File: src/rtl/nock_dispatch.sv
// nock_dispatch: takes a [subject formula] cell from traversal, fetches the formula,
// decodes its head opcode and hands the cell to the matching execute block.
`ifndef NOCK_DISPATCH_DEFS
`define NOCK_DISPATCH_DEFS
`define MEMORY_ADDR_WIDTH 16
`define MEMORY_DATA_WIDTH 34
`define HED_TAG   33
`define TEL_TAG   32
`define HED_START 31
`define HED_END   16
`define TEL_START 15
`define TEL_END   0
`define ATOM 1'b0
`define CELL 1'b1
`define GET_CONTENTS 2'b01
`define MUX_TRAVERSAL 3'd0
`define MUX_CELL      3'd1
`define MUX_INCR      3'd2
`define MUX_EQUAL     3'd3
`endif

module nock_dispatch #(
  parameter logic [15:0] WATCHDOG = 16'hFFFF
) (
  input  logic                          clk,
  input  logic                          rst,
  input  logic                          dispatch_start,
  input  logic [`MEMORY_ADDR_WIDTH-1:0] dispatch_address,
  input  logic [`MEMORY_DATA_WIDTH-1:0] dispatch_data,
  input  logic                          mem_ready,
  input  logic [`MEMORY_DATA_WIDTH-1:0] read_data1,
  output logic                          mem_execute,
  output logic [`MEMORY_ADDR_WIDTH-1:0] address1,
  output logic [1:0]                    mem_func,
  output logic [2:0]                    mux_select,
  output logic [`MEMORY_ADDR_WIDTH-1:0] exec_address,
  output logic [`MEMORY_DATA_WIDTH-1:0] exec_data,
  input  logic                          exec_finished,
  output logic                          dispatch_done,
  output logic [7:0]                    dispatch_error,
  output logic                          busy
);

  typedef enum logic [2:0] {
    IDLE,
    READ_FORMULA,
    DECODE,
    EXECUTE,
    DONE,
    ERROR
  } state_t;

  state_t                          r_state;
  logic [`MEMORY_DATA_WIDTH-1:0]   r_formula;
  logic [15:0]                     r_watchdog;
  logic [15:0]                     w_opcode;
  logic [15:0]                     w_wd_next;
  logic                            w_unused_formula;

  assign w_opcode         = r_formula[`HED_START:`HED_END];
  assign w_wd_next        = r_watchdog + 16'd1;
  assign w_unused_formula = ^r_formula[`TEL_TAG:`TEL_END];

  always_ff @(posedge clk or negedge rst) begin
    if (!rst) begin
      r_state        <= IDLE;
      r_formula      <= '0;
      r_watchdog     <= '0;
      mux_select     <= `MUX_TRAVERSAL;
      mem_execute    <= 1'b0;
      mem_func       <= 2'b00;
      address1       <= '0;
      exec_address   <= '0;
      exec_data      <= '0;
      dispatch_done  <= 1'b0;
      dispatch_error <= '0;
      busy           <= 1'b0;
    end else begin
      // Memory request and completion strobe are single-cycle pulses.
      mem_execute   <= 1'b0;
      mem_func      <= 2'b00;
      dispatch_done <= 1'b0;
      case (r_state)
        IDLE, ERROR: begin
          if (dispatch_start) begin
            exec_address <= dispatch_address;
            exec_data    <= dispatch_data;
            if (dispatch_data[`TEL_TAG] == `ATOM) begin
              dispatch_error <= 8'h01;
              mux_select     <= `MUX_TRAVERSAL;
              busy           <= 1'b0;
              r_state        <= ERROR;
            end else begin
              dispatch_error <= '0;
              address1       <= dispatch_data[`TEL_START:`TEL_END];
              mem_func       <= `GET_CONTENTS;
              mem_execute    <= 1'b1;
              busy           <= 1'b1;
              r_state        <= READ_FORMULA;
            end
          end
        end
        READ_FORMULA: begin
          if (mem_ready) begin
            r_formula <= read_data1;
            r_state   <= DECODE;
          end
        end
        DECODE: begin
          if (r_formula[`HED_TAG] == `CELL) begin
            dispatch_error <= 8'h02;
            busy           <= 1'b0;
            r_state        <= ERROR;
          end else if (|w_opcode[15:4]) begin
            dispatch_error <= 8'h03;
            busy           <= 1'b0;
            r_state        <= ERROR;
          end else begin
            r_watchdog <= '0;
            case (w_opcode[3:0])
              4'd3: begin
                mux_select <= `MUX_CELL;
                r_state    <= EXECUTE;
              end
              4'd4: begin
                mux_select <= `MUX_INCR;
                r_state    <= EXECUTE;
              end
              4'd5: begin
                mux_select <= `MUX_EQUAL;
                r_state    <= EXECUTE;
              end
              default: begin
                dispatch_error <= {4'h1, w_opcode[3:0]};
                busy           <= 1'b0;
                r_state        <= ERROR;
              end
            endcase
          end
        end
        EXECUTE: begin
          // exec_finished wins even on the cycle the watchdog expires.
          if (exec_finished) begin
            mux_select    <= `MUX_TRAVERSAL;
            dispatch_done <= 1'b1;
            r_state       <= DONE;
          end else if (w_wd_next == WATCHDOG) begin
            mux_select     <= `MUX_TRAVERSAL;
            dispatch_error <= 8'h04;
            busy           <= 1'b0;
            r_watchdog     <= w_wd_next;
            r_state        <= ERROR;
          end else begin
            r_watchdog <= w_wd_next;
          end
        end
        DONE: begin
          busy    <= 1'b0;
          r_state <= IDLE;
        end
        default: begin
          mux_select <= `MUX_TRAVERSAL;
          busy       <= 1'b0;
          r_state    <= IDLE;
        end
      endcase
    end
  end

endmodule

File: config.mk
export PLATFORM = ihp-sg13g2
export DESIGN_NAME = nock_dispatch
export DESIGN_NICKNAME = d
export VERILOG_FILES = /design/src/rtl/nock_dispatch.sv
export SDC_FILE = /design/constraint.sdc
export NUM_CORES = 1
export LEC_CHECK = 0
export BUFFER_PORTS_ARGS = -buffer_cell sg13g2_buf_2
export CAP_MARGIN = 15
export CORE_MARGIN = 20
export CORE_UTILIZATION = 30
export CTS_CLUSTER_DIAMETER = 40
export DETAILED_ROUTE_END_ITERATION = 6
export PLACE_DENSITY_LB_ADDON = 0.08
export SLEW_MARGIN = 20
export SYNTH_ARGS = -nofsm -noshare
export SYNTH_HDL_FRONTEND = slang
export SYNTH_SLANG_ARGS = --single-unit
File: constraint.sdc
create_clock -name clk -period 2.6 [get_ports clk]
set_clock_uncertainty 0.2 [all_clocks]
set_input_delay 0.13 -clock clk [delete_from_list [all_inputs] [get_ports clk]]
set_output_delay 0.13 -clock clk [all_outputs]
set_load 0.01 [all_outputs]
Yosys cells after proc, flatten, opt, wreduce, memory -nomap -nowiden
Index checks and enable logic that the tools add are counted.
{ "word_totals": {"register_bits": 135, "elab_cells": 93} }
{ "op_classes": {"n_addsub": 1, "eq_ne": 19, "n_mux": 44, "bitwise_logic": 2, "n_reduce_logical": 15} }
{ "ops": {"columns": ["op", "n"], "rows": [
  ["$mux 16", 3],
  ["$mux 8", 6],
  ["$mux 3", 14],
  ["$pmux 16 s2", 1],
  ["$pmux 3 s4", 2],
  ["$pmux 8 s3", 1],
  ["$add 16x1->16 const B", 1],
  ["$eq 16x16->1 const B", 1],
  ["$mux 1", 15],
  ["$ne 2x2->1 const B", 7],
  ["$reduce_or 12->1", 1],
  ["$reduce_and 5->1", 2],
  ["$pmux 3 s3", 1],
  ["$eq 4x3->1 const B", 2],
  ["$ne 4x4->1 const B", 2],
  ["$reduce_and 7->1", 1],
  ["$eq 3x2->1 const B", 2],
  ["$eq 3x3->1 const B", 2],
  ["$reduce_and 3->1", 2],
  ["$eq 4x2->1 const B", 1],
  ["$pmux 1 s4", 1],
  ["$reduce_and 2->1", 2],
  ["$reduce_and 4->1", 1],
  ["$reduce_or 2->1", 2],
  ["7 further kinds", 8]
]} }

Longest topological paths before layout
Gate-level depths: netlist of run 1.
{ "depth": {"depth_word": 6, "depth_mapped": 9} }

Worst setup path before layout of run 1
OpenSTA, ideal clock, no wires.
{ "synth_path": {"path_kind": "reg-to-reg", "startpoint": "register r_watchdog[2]", "endpoint": "register dispatch_error[0]", "setup_ns": 0.122, "arrival_time_ns": 1.294, "setup_slack_ns": 0.984, "path_stages_with_launch": 6, "period_less_slack_ns": 1.616, "path_cell_list": "dfrbpq_1 -> nand3_1 -> nor4_2 -> nand4_1 -> a221oi_1 -> mux2_1"} }
{ "synth_between": {"elab_chain_cells": 4} }
{ "synth_rtl": {"columns": ["item", "line", "text"], "rows": [
  ["from (decl)", "55", "logic [15:0] r_watchdog;"],
  ["from (signal assigned)", "151", "r_watchdog <= w_wd_next;"],
  ["from (signal assigned)", "154", "r_watchdog <= w_wd_next;"],
  ["$add 16x1->16", "61", "assign w_wd_next = r_watchdog + 16'd1;"],
  ["$eq 16x16->1", "147", "end else if (w_wd_next == WATCHDOG) begin"],
  ["$ne 2x2->1 (no line)", null, null],
  ["$reduce_and 5->1 (no line)", null, null],
  ["to (signal assigned)", "134", "dispatch_error <= {4'h1, w_opcode[3:0]};"],
  ["to (decl)", "40", "output logic [7:0] dispatch_error,"]
]} }
No other way between the ends.
A chain may end at the register's enable or synchronous reset.

Worst setup path in the final report of run 1
{ "layout_path": {"startpoint": "input port dispatch_start", "endpoint": "register exec_address[13]"} }
{ "layout_between": {"elab_chain_cells": 1} }
{ "layout_rtl": {"columns": ["item", "line", "text"], "rows": [
  ["from (decl)", "27", "input logic dispatch_start,"],
  ["$reduce_and 2->1 (no line)", null, null],
  ["to (signal assigned)", "86", "exec_address <= dispatch_address;"],
  ["to (decl)", "36", "output logic [`MEMORY_ADDR_WIDTH-1:0] exec_address,"]
]} }
No other way between the ends.

==> results.tsv, run 1 <==
metric	value	unit
unrepaired setup endpoints after global routing	no	
first-pass GRT wire length	29800	um
clock network latency to the later pin of the worst-skew pair	0.31	ns
vias per inst	5.76	
launching point of the worst reg2reg path	r_state[2]	
Syn Inst Count	388	
CP most frequent cell	buf_1	
die area	44500	um2
Final min period	1.97	ns
Residual DRC	0	
worst-case vdd ir drop	5520	uV
Critical Path AT	1.96	ns
register area share after synthesis	62.6	%
H-Tree Depth	4	
Max Cap Viol	0	
row count	44	
CTS tree	done	
CP max stage delay	0.37	ns
Netlist cell types	28	
max-slew violations	0	
Starting Density	30.9	%
Mapped Area	8760	um2
vias post-DR	3718	
Crit Path Category	input port to flop	
FF-to-FF setup slack	0.67	ns
nets	736	
# IOs	171	
post-cts resize count	0	
max-fanout violation count	1	
slew margin rel.	84.2	%
post-CTS setup buffer count	0	
Clock Sinks	112	
Hold Crit Start	r_watchdog[7]	
Pre-Repair DR Iteration Count	4	
CP top delay family	buffers and inverters	
Longest Clk Path Bufs	2	
CP max FO	8	
vias in the first global route	4132	
gpl congestion	0.545	
ant diodes	0	
largest cells by area after synthesis	dfrbpq_1, mux2_1, o21ai_1	
Reg clk slew, reported paths	0.03	ns
cts bufs inserted	17	
hold buffers post-CTS	72	
FF+latch area	5490	um2
Setup violations, final	0	
CTS root buffer	buf_8	
Tapcells	0	
Worst Hold Class	flop to flop	
Setup TNS Final	0	ns
Final Cycle Share	75.9	%
max frequency	507	MHz
Layout area overhead	38.9	%
GR Overflow Total	0	
register bit count reported by yosys	112	
worst hold slack	0.0967	ns
WP buf/inv	6	
detailed placement HPWL	14900	um
Core Area	28300	um2
Syn. warnings	1	
worst-margin pin slew	0.395	ns
CP max-delay cell	dlygate4sd3_1	
Final Hold Viols	0	
reg-to-reg endpoint	exec_address[13]	
post-synth top area share	62.6	%
area of the multi-input gates	3010	um2
Leak Pwr	1110	nW
required time of the critical path	2.59	ns
Reg2Reg Depth	6	
ANT nets after route	0	
crit end category	flop	
largest area contributor in the netlist	dfrbpq_1	
Die Y	211	um
hold depth	1	
Wirelength per Cell	30.4	um
Filler cells	1644	
Mean Syn Cell Area	22.6	um2
PwrDens	557	nW/um2
share of layout cells above drive strength 1	26.2	%
1st-iter DRT viols	147	
ys flop type	dfrbpq_1	
Hold Path End	r_watchdog[7]	
all-layer global routing usage	6.00	%
failing checks	fanout limit	
initial antenna violation count	0	
IO Port Bufs	148	
critical path launch point type	input port	
status	complete, but fails checks	
Die X	211	um
final WL	19600	um
pin count of the biggest net entering global routing	17	
worst path cell trace	dlygate4sd3_1 -> buf_2 -> inv_1 -> nor3_1 -> buf_1 -> buf_1 -> buf_1 -> mux2_1	
## worst max-delay path by stage
stage	startpoint	cells past startpoint	end	slack [ns]
finish	dispatch_start	8	exec_address[13]	0.63
global route	dispatch_start	9	busy	0.46
CTS	dispatch_start	8	exec_address[13]	0.61
detailed placement	r_state[2]	6	exec_address[13]	0.66
global placement	r_state[2]	6	exec_address[9]	0.69
floorplan	r_watchdog[2]	5	dispatch_error[0]	0.98
## area by class of cell
type	count	share of cell area (%)
Sequential cell	112	45.1
Multi-Input combinational cell	236	24.7
Timing Repair Buffer	259	23.0
Clock buffer	17	6.16
Inverter	16	0.716
Tie cell	5	0.298
## where the power goes
part	internal [mW]	switching, mW
logic	1.01	0.739
registers	3.36	0.263
clock network	0.922	0.486
## flip-flops by register name, indices dropped and copies added (netlist names)
signal	flops
mem_func	1
mux_select	2
exec_data	34
r_formula	17
dispatch_done	1
busy	1
address1	16
r_state	3
r_watchdog	16
exec_address	16
dispatch_error	5
## layer usage
layer	track usage [%]	wire, um	vias to the layer above
Metal1	-	-	1974
Metal2	14.9	10600	1708
Metal3	9.68	8850	36
Metal4	0	155	0
Metal5	0	0	-
## metrics by stage
stage          power [mW]  area, um2  worst slack, ns  utilization [%]  cells
3_5_place_dp         5.34      10200            0.658             36.2    556
3_3_place_gp         5.34      10200            0.687             36.2    556
6_report             6.78      12200            0.628             42.9    645
4_1_cts              6.85      12200            0.610             42.9    645
5_1_grt              7.10      12200            0.459             42.9    645
2_1_floorplan        4.60       8790            0.984                -    392
## cells by family (layout without fill, tap and decap cells)
family	after synthesis	count (layout)	share of synthesized area (%)
xor gates and xnor gates	2	2	0.331
and+or+nand+nor	92	92	10.0
buffers and inverters	39	292	3.00
muxes	85	85	17.6
other	1	5	0.0828
AOI/OAI and AO/OA	57	57	6.33
DFF	112	112	62.6
## cell usage in the layout (no fill, tap or decap), types with 3 or more instances in the layout
| cell type | instances |
|---|---|
| nand2b_1 | 5 |
| buf_1 | 37 |
| buf_16 | 16 |
| nand3b_1 | 7 |
| and2_1 | 5 |
| nor4_1 | 3 |
| a221oi_1 | 4 |
| mux2_1 | 85 |
| a21oi_1 | 12 |
| nand2_1 | 18 |
| buf_2 | 150 |
| dfrbpq_1 | 112 |
| nor2_1 | 17 |
| inv_1 | 16 |
| dlygate4sd3_1 | 72 |
| nand3_1 | 14 |
| tielo | 5 |
| a22oi_1 | 5 |
| nor3_1 | 5 |
| or4_1 | 4 |
| and3_1 | 4 |
| o21ai_1 | 34 |
## synth_stat cells (all sizes together) (5+ instances only)
cell type	count
nor2	17
buf	23
inv	16
mux2	85
a22oi	5
nor4	5
nand2	18
nand3b	7
dfrbpq	112
nand3	14
a21oi	12
nand2b	5
o21ai	34
and2	5
nor3	5
(Power assumes the default switching activity.)
==> run 2: changes to the inputs <==
- ABC_AREA: not set -> 1
- clock period: 2.6 -> 1.6 ns (I/O delays scaled with it)
==> run 2 against run 1 <==
Sequential cell count did not move. Register-to-register slack got worse by 0.96 ns. Core utilization rose by 3.5 points. Critical path depth rose by 6. Largest power group unchanged. The flow finishes with violations (hold timing, fanout limit, setup timing). Wire length rose by 4.2%. Non-clock buffer count rose by 82. Sequential power rose by 67%. Cell area rose by 7.2%. Area after synthesis fell by 1.7%. Clock power rose by 72%. Global-route usage rose by 0.38 points. Combinational power rose by 78%.
==> results.tsv, run 2 <==
metric	value	unit	change
status	complete, but fails checks		unchanged
failing checks	hold timing, fanout limit, setup timing		was fanout limit
max-slew violations	0		unchanged
Tapcells	0		unchanged
IO Port Bufs	148		unchanged
fin cells	797		was 645
Layout area overhead	51.6	%	was 38.9%
Reg2Reg Depth	14		was 6
row count	44		unchanged
Starting Density	30.6	%	was 30.9%
launching point of the worst reg2reg path	r_watchdog[1]		was r_state[2]
final setup margin	-0.292	ns	was 0.628 ns
worst-margin pin slew	0.266	ns	was 0.395 ns
Post-synth top cells	dfrbpq_1, nand2_1, mux2_1		was dfrbpq_1, mux2_1, o21ai_1
vias post-DR	4102		was 3718
CTS root buffer	buf_8		unchanged
initial antenna violation count	0		unchanged
hold depth	5		was 1
Die X	209	um	was 211 um
Pre-Repair DR Iteration Count	4		unchanged
cts bufs inserted	17		unchanged
Filler cells	1654		was 1644
most frequent cells in the layout	buf_2, buf_1, dfrbpq_1		was buf_2, dfrbpq_1, mux2_1
worst hold slack	-0.107	ns	was 0.0967 ns
Regs by FF count	exec_data: 34 flops, r_formula: 17 flops		unchanged
Syn. warnings	1		unchanged
Worst Hold Class	input port to flop		was flop to flop
Clock Sinks	112		unchanged
Largest register FFs	34		unchanged
crit end category	flop		unchanged
largest area contributor in the netlist	dfrbpq_1		unchanged
largest cells by area after synthesis	dfrbpq_1, mux2_1, nand2_1		was dfrbpq_1, mux2_1, o21ai_1
GR Overflow Total	0		unchanged
Wirelength per Cell	25.6	um	was 30.4 um
Crit Path Category	flop to flop		was input port to flop
detailed placement HPWL	15800	um	was 14900 um
Cells after DPL	673		was 556
gpl congestion	0.570		was 0.545
commonest non-fill, non-tap cell in the layout	buf_2		unchanged
critical path launch point type	flop		was input port
Setup violations, final	14		was 0
Reg with most FFs	exec_data		unchanged
ant diodes	0		unchanged
Hold Path End	r_watchdog[4]		was r_watchdog[7]
Final Cycle Share	118	%	
CP max-delay cell	dfrbpq_2		was dlygate4sd3_1
CP max stage delay	0.19	ns	was 0.37 ns
ys flop type	dfrbpq_1		unchanged
share of layout cells above drive strength 1	29.0	%	was 26.2%
max frequency	529	MHz	
pre-CTS setup slack	-0.279	ns	was 0.658 ns
Longest Clk Path Bufs	2		unchanged
Hold Crit Start	exec_finished		was r_watchdog[7]
top-count cell post-synth	dfrbpq_1		unchanged
Die Y	209	um	was 211 um
required time of the critical path	1.57	ns	was 2.59 ns
Max Cap Viol	0		unchanged
first-pass GRT wire length	32000	um	was 29800 um
slew margin rel.	89.4	%	was 84.2%
Leak Pwr	1040	nW	was 1110 nW
vias in the first global route	4699		was 4132
register area share after synthesis	63.7	%	was 62.6%
ANT nets after route	0		unchanged
# IOs	171		unchanged
final WL	20400	um	was 19600 um
CP max FO	5		was 8
Reg clk slew, reported paths	0.03	ns	about the same
worst path cell trace	nand2_2 -> nor2_2 -> nand4_1 -> nor3_2 -> nand3_1 -> nor2_2 -> nand2_2 -> xnor2_1 -> nor2b_2 -> nand2_2 -> buf_1 -> nand2_2 -> nand2_2 -> o21ai_1		was dlygate4sd3_1 -> buf_2 -> inv_1 -> nor3_1 -> buf_1 -> buf_1 -> buf_1 -> mux2_1
pin count of the biggest net entering global routing	17		unchanged
vias per inst	5.15		was 5.76
Mean Syn Cell Area	19.6	um2	was 22.6 um2
H-Tree Depth	4		unchanged
PwrDens	887	nW/um2	was 557 nW/um2
Final min period	1.89	ns	
Syn Inst Count	439		was 388
die area	43900	um2	was 44500 um2
Core Area	28100	um2	was 28300 um2
Mapped Area	8610	um2	was 8760 um2
nets	873		was 736
crit path from	r_watchdog[1]		was dispatch_start
Netlist cell types	25		was 28
worst-case vdd ir drop	7530	uV	was 5520 uV
Final Hold Viols	4		was 0
max-fanout violation count	1		unchanged
Residual DRC	0		unchanged
overall power	11.6	mW	was 6.78 mW
all-layer global routing usage	6.39	%	was 6.00%
CP most frequent cell	nand2_2		was buf_1
hold buffers post-CTS	77		was 72
Critical Path AT	1.86	ns	was 1.96 ns
final core occ	46.4	%	was 42.9%
register bit count reported by yosys	112		unchanged
post-synth top area share	63.7	%	was 62.6%
CTS tree	done		unchanged
unrepaired setup endpoints after global routing	yes		was no
clock network latency to the later pin of the worst-skew pair	0.30	ns	was 0.31 ns
reg-to-reg endpoint	r_state[1]		was exec_address[13]
FF-to-FF setup slack	-0.29	ns	was 0.67 ns
1st-iter DRT viols	120		was 147
==> run 2: worst max-delay path by stage <==
stage / end / slack (ns) / cells past startpoint
6_report: r_state[1] / -0.29 / 14
5_1_grt: r_state[1] / -0.44 / 14
4_1_cts: r_state[0] / -0.23 / 14
3_5_place_dp: dispatch_error[3] / -0.28 / 14
3_3_place_gp: dispatch_error[4] / -0.19 / 14
2_1_floorplan: dispatch_error[0] / -0.22 / 14
==> run 2: cell families after synthesis <==
group                  Yosys count  synth area share, %
multiplexers                    47                 9.90
XOR/XNOR                         5                0.843
other                            1               0.0843
AO/OA/AOI/OAI                   74                 7.98
AND/OR/NAND/NOR                138                 13.1
flip-flops                     112                 63.7
buffers and inverters           62                 4.32
==> run 2: layout make-up <==
type | instances | area [um2] | area share, %
Timing Repair Buffer | 341 | 3550 | 27.2
Sequential cell | 112 | 5490 | 42.1
Multi-Input combinational cell | 264 | 2880 | 22.1
Tie cell | 5 | 36.3 | 0.278
Clock buffer | 32 | 858 | 6.58
Inverter | 43 | 238 | 1.82
==> run 2: repair_timing <==
item                       4_1_cts  5_1_grt
pin swaps                        1       11
setup endpoints to repair       11       69
hold endpoints to repair        97        3
resized for setup                4       33
setup buffers                   22       11
==> run 2: routing by layer <==
| metal | track usage, % | wire, um | up-vias |
|---|---|---|---|
| Metal1 | - | - | 2253 |
| Metal2 | 15.5 | 11000 | 1827 |
| Metal3 | 10.5 | 9200 | 22 |
| Metal4 | 0.0804 | 246 | 0 |
| Metal5 | 0 | 0 | - |
==> run 2: where the power goes <==
part / internal, mW / switching (mW)
Clock: 1.60 / 0.813
Sequential: 5.55 / 0.498
Combinational: 1.66 / 1.44
==> run 2: worst max-delay path, delay by kind of cell (launching register included) <==
family	cells	cell delay (ns)
compound gates	1	0.11
xor+xnor	1	0.12
buf+inv	1	0.08
flops	1	0.19
simple gates	11	1.07
==> run 2: through the flow <==
step                      setup TNS [ns]  instance area (um2)
after floorplan                    -1.84                 8660
after global placement             -1.69                10700
after detailed placement           -2.61                10700
after CTS                          -2.83                13000
after global routing               -5.05                13100
final                              -3.17                13100
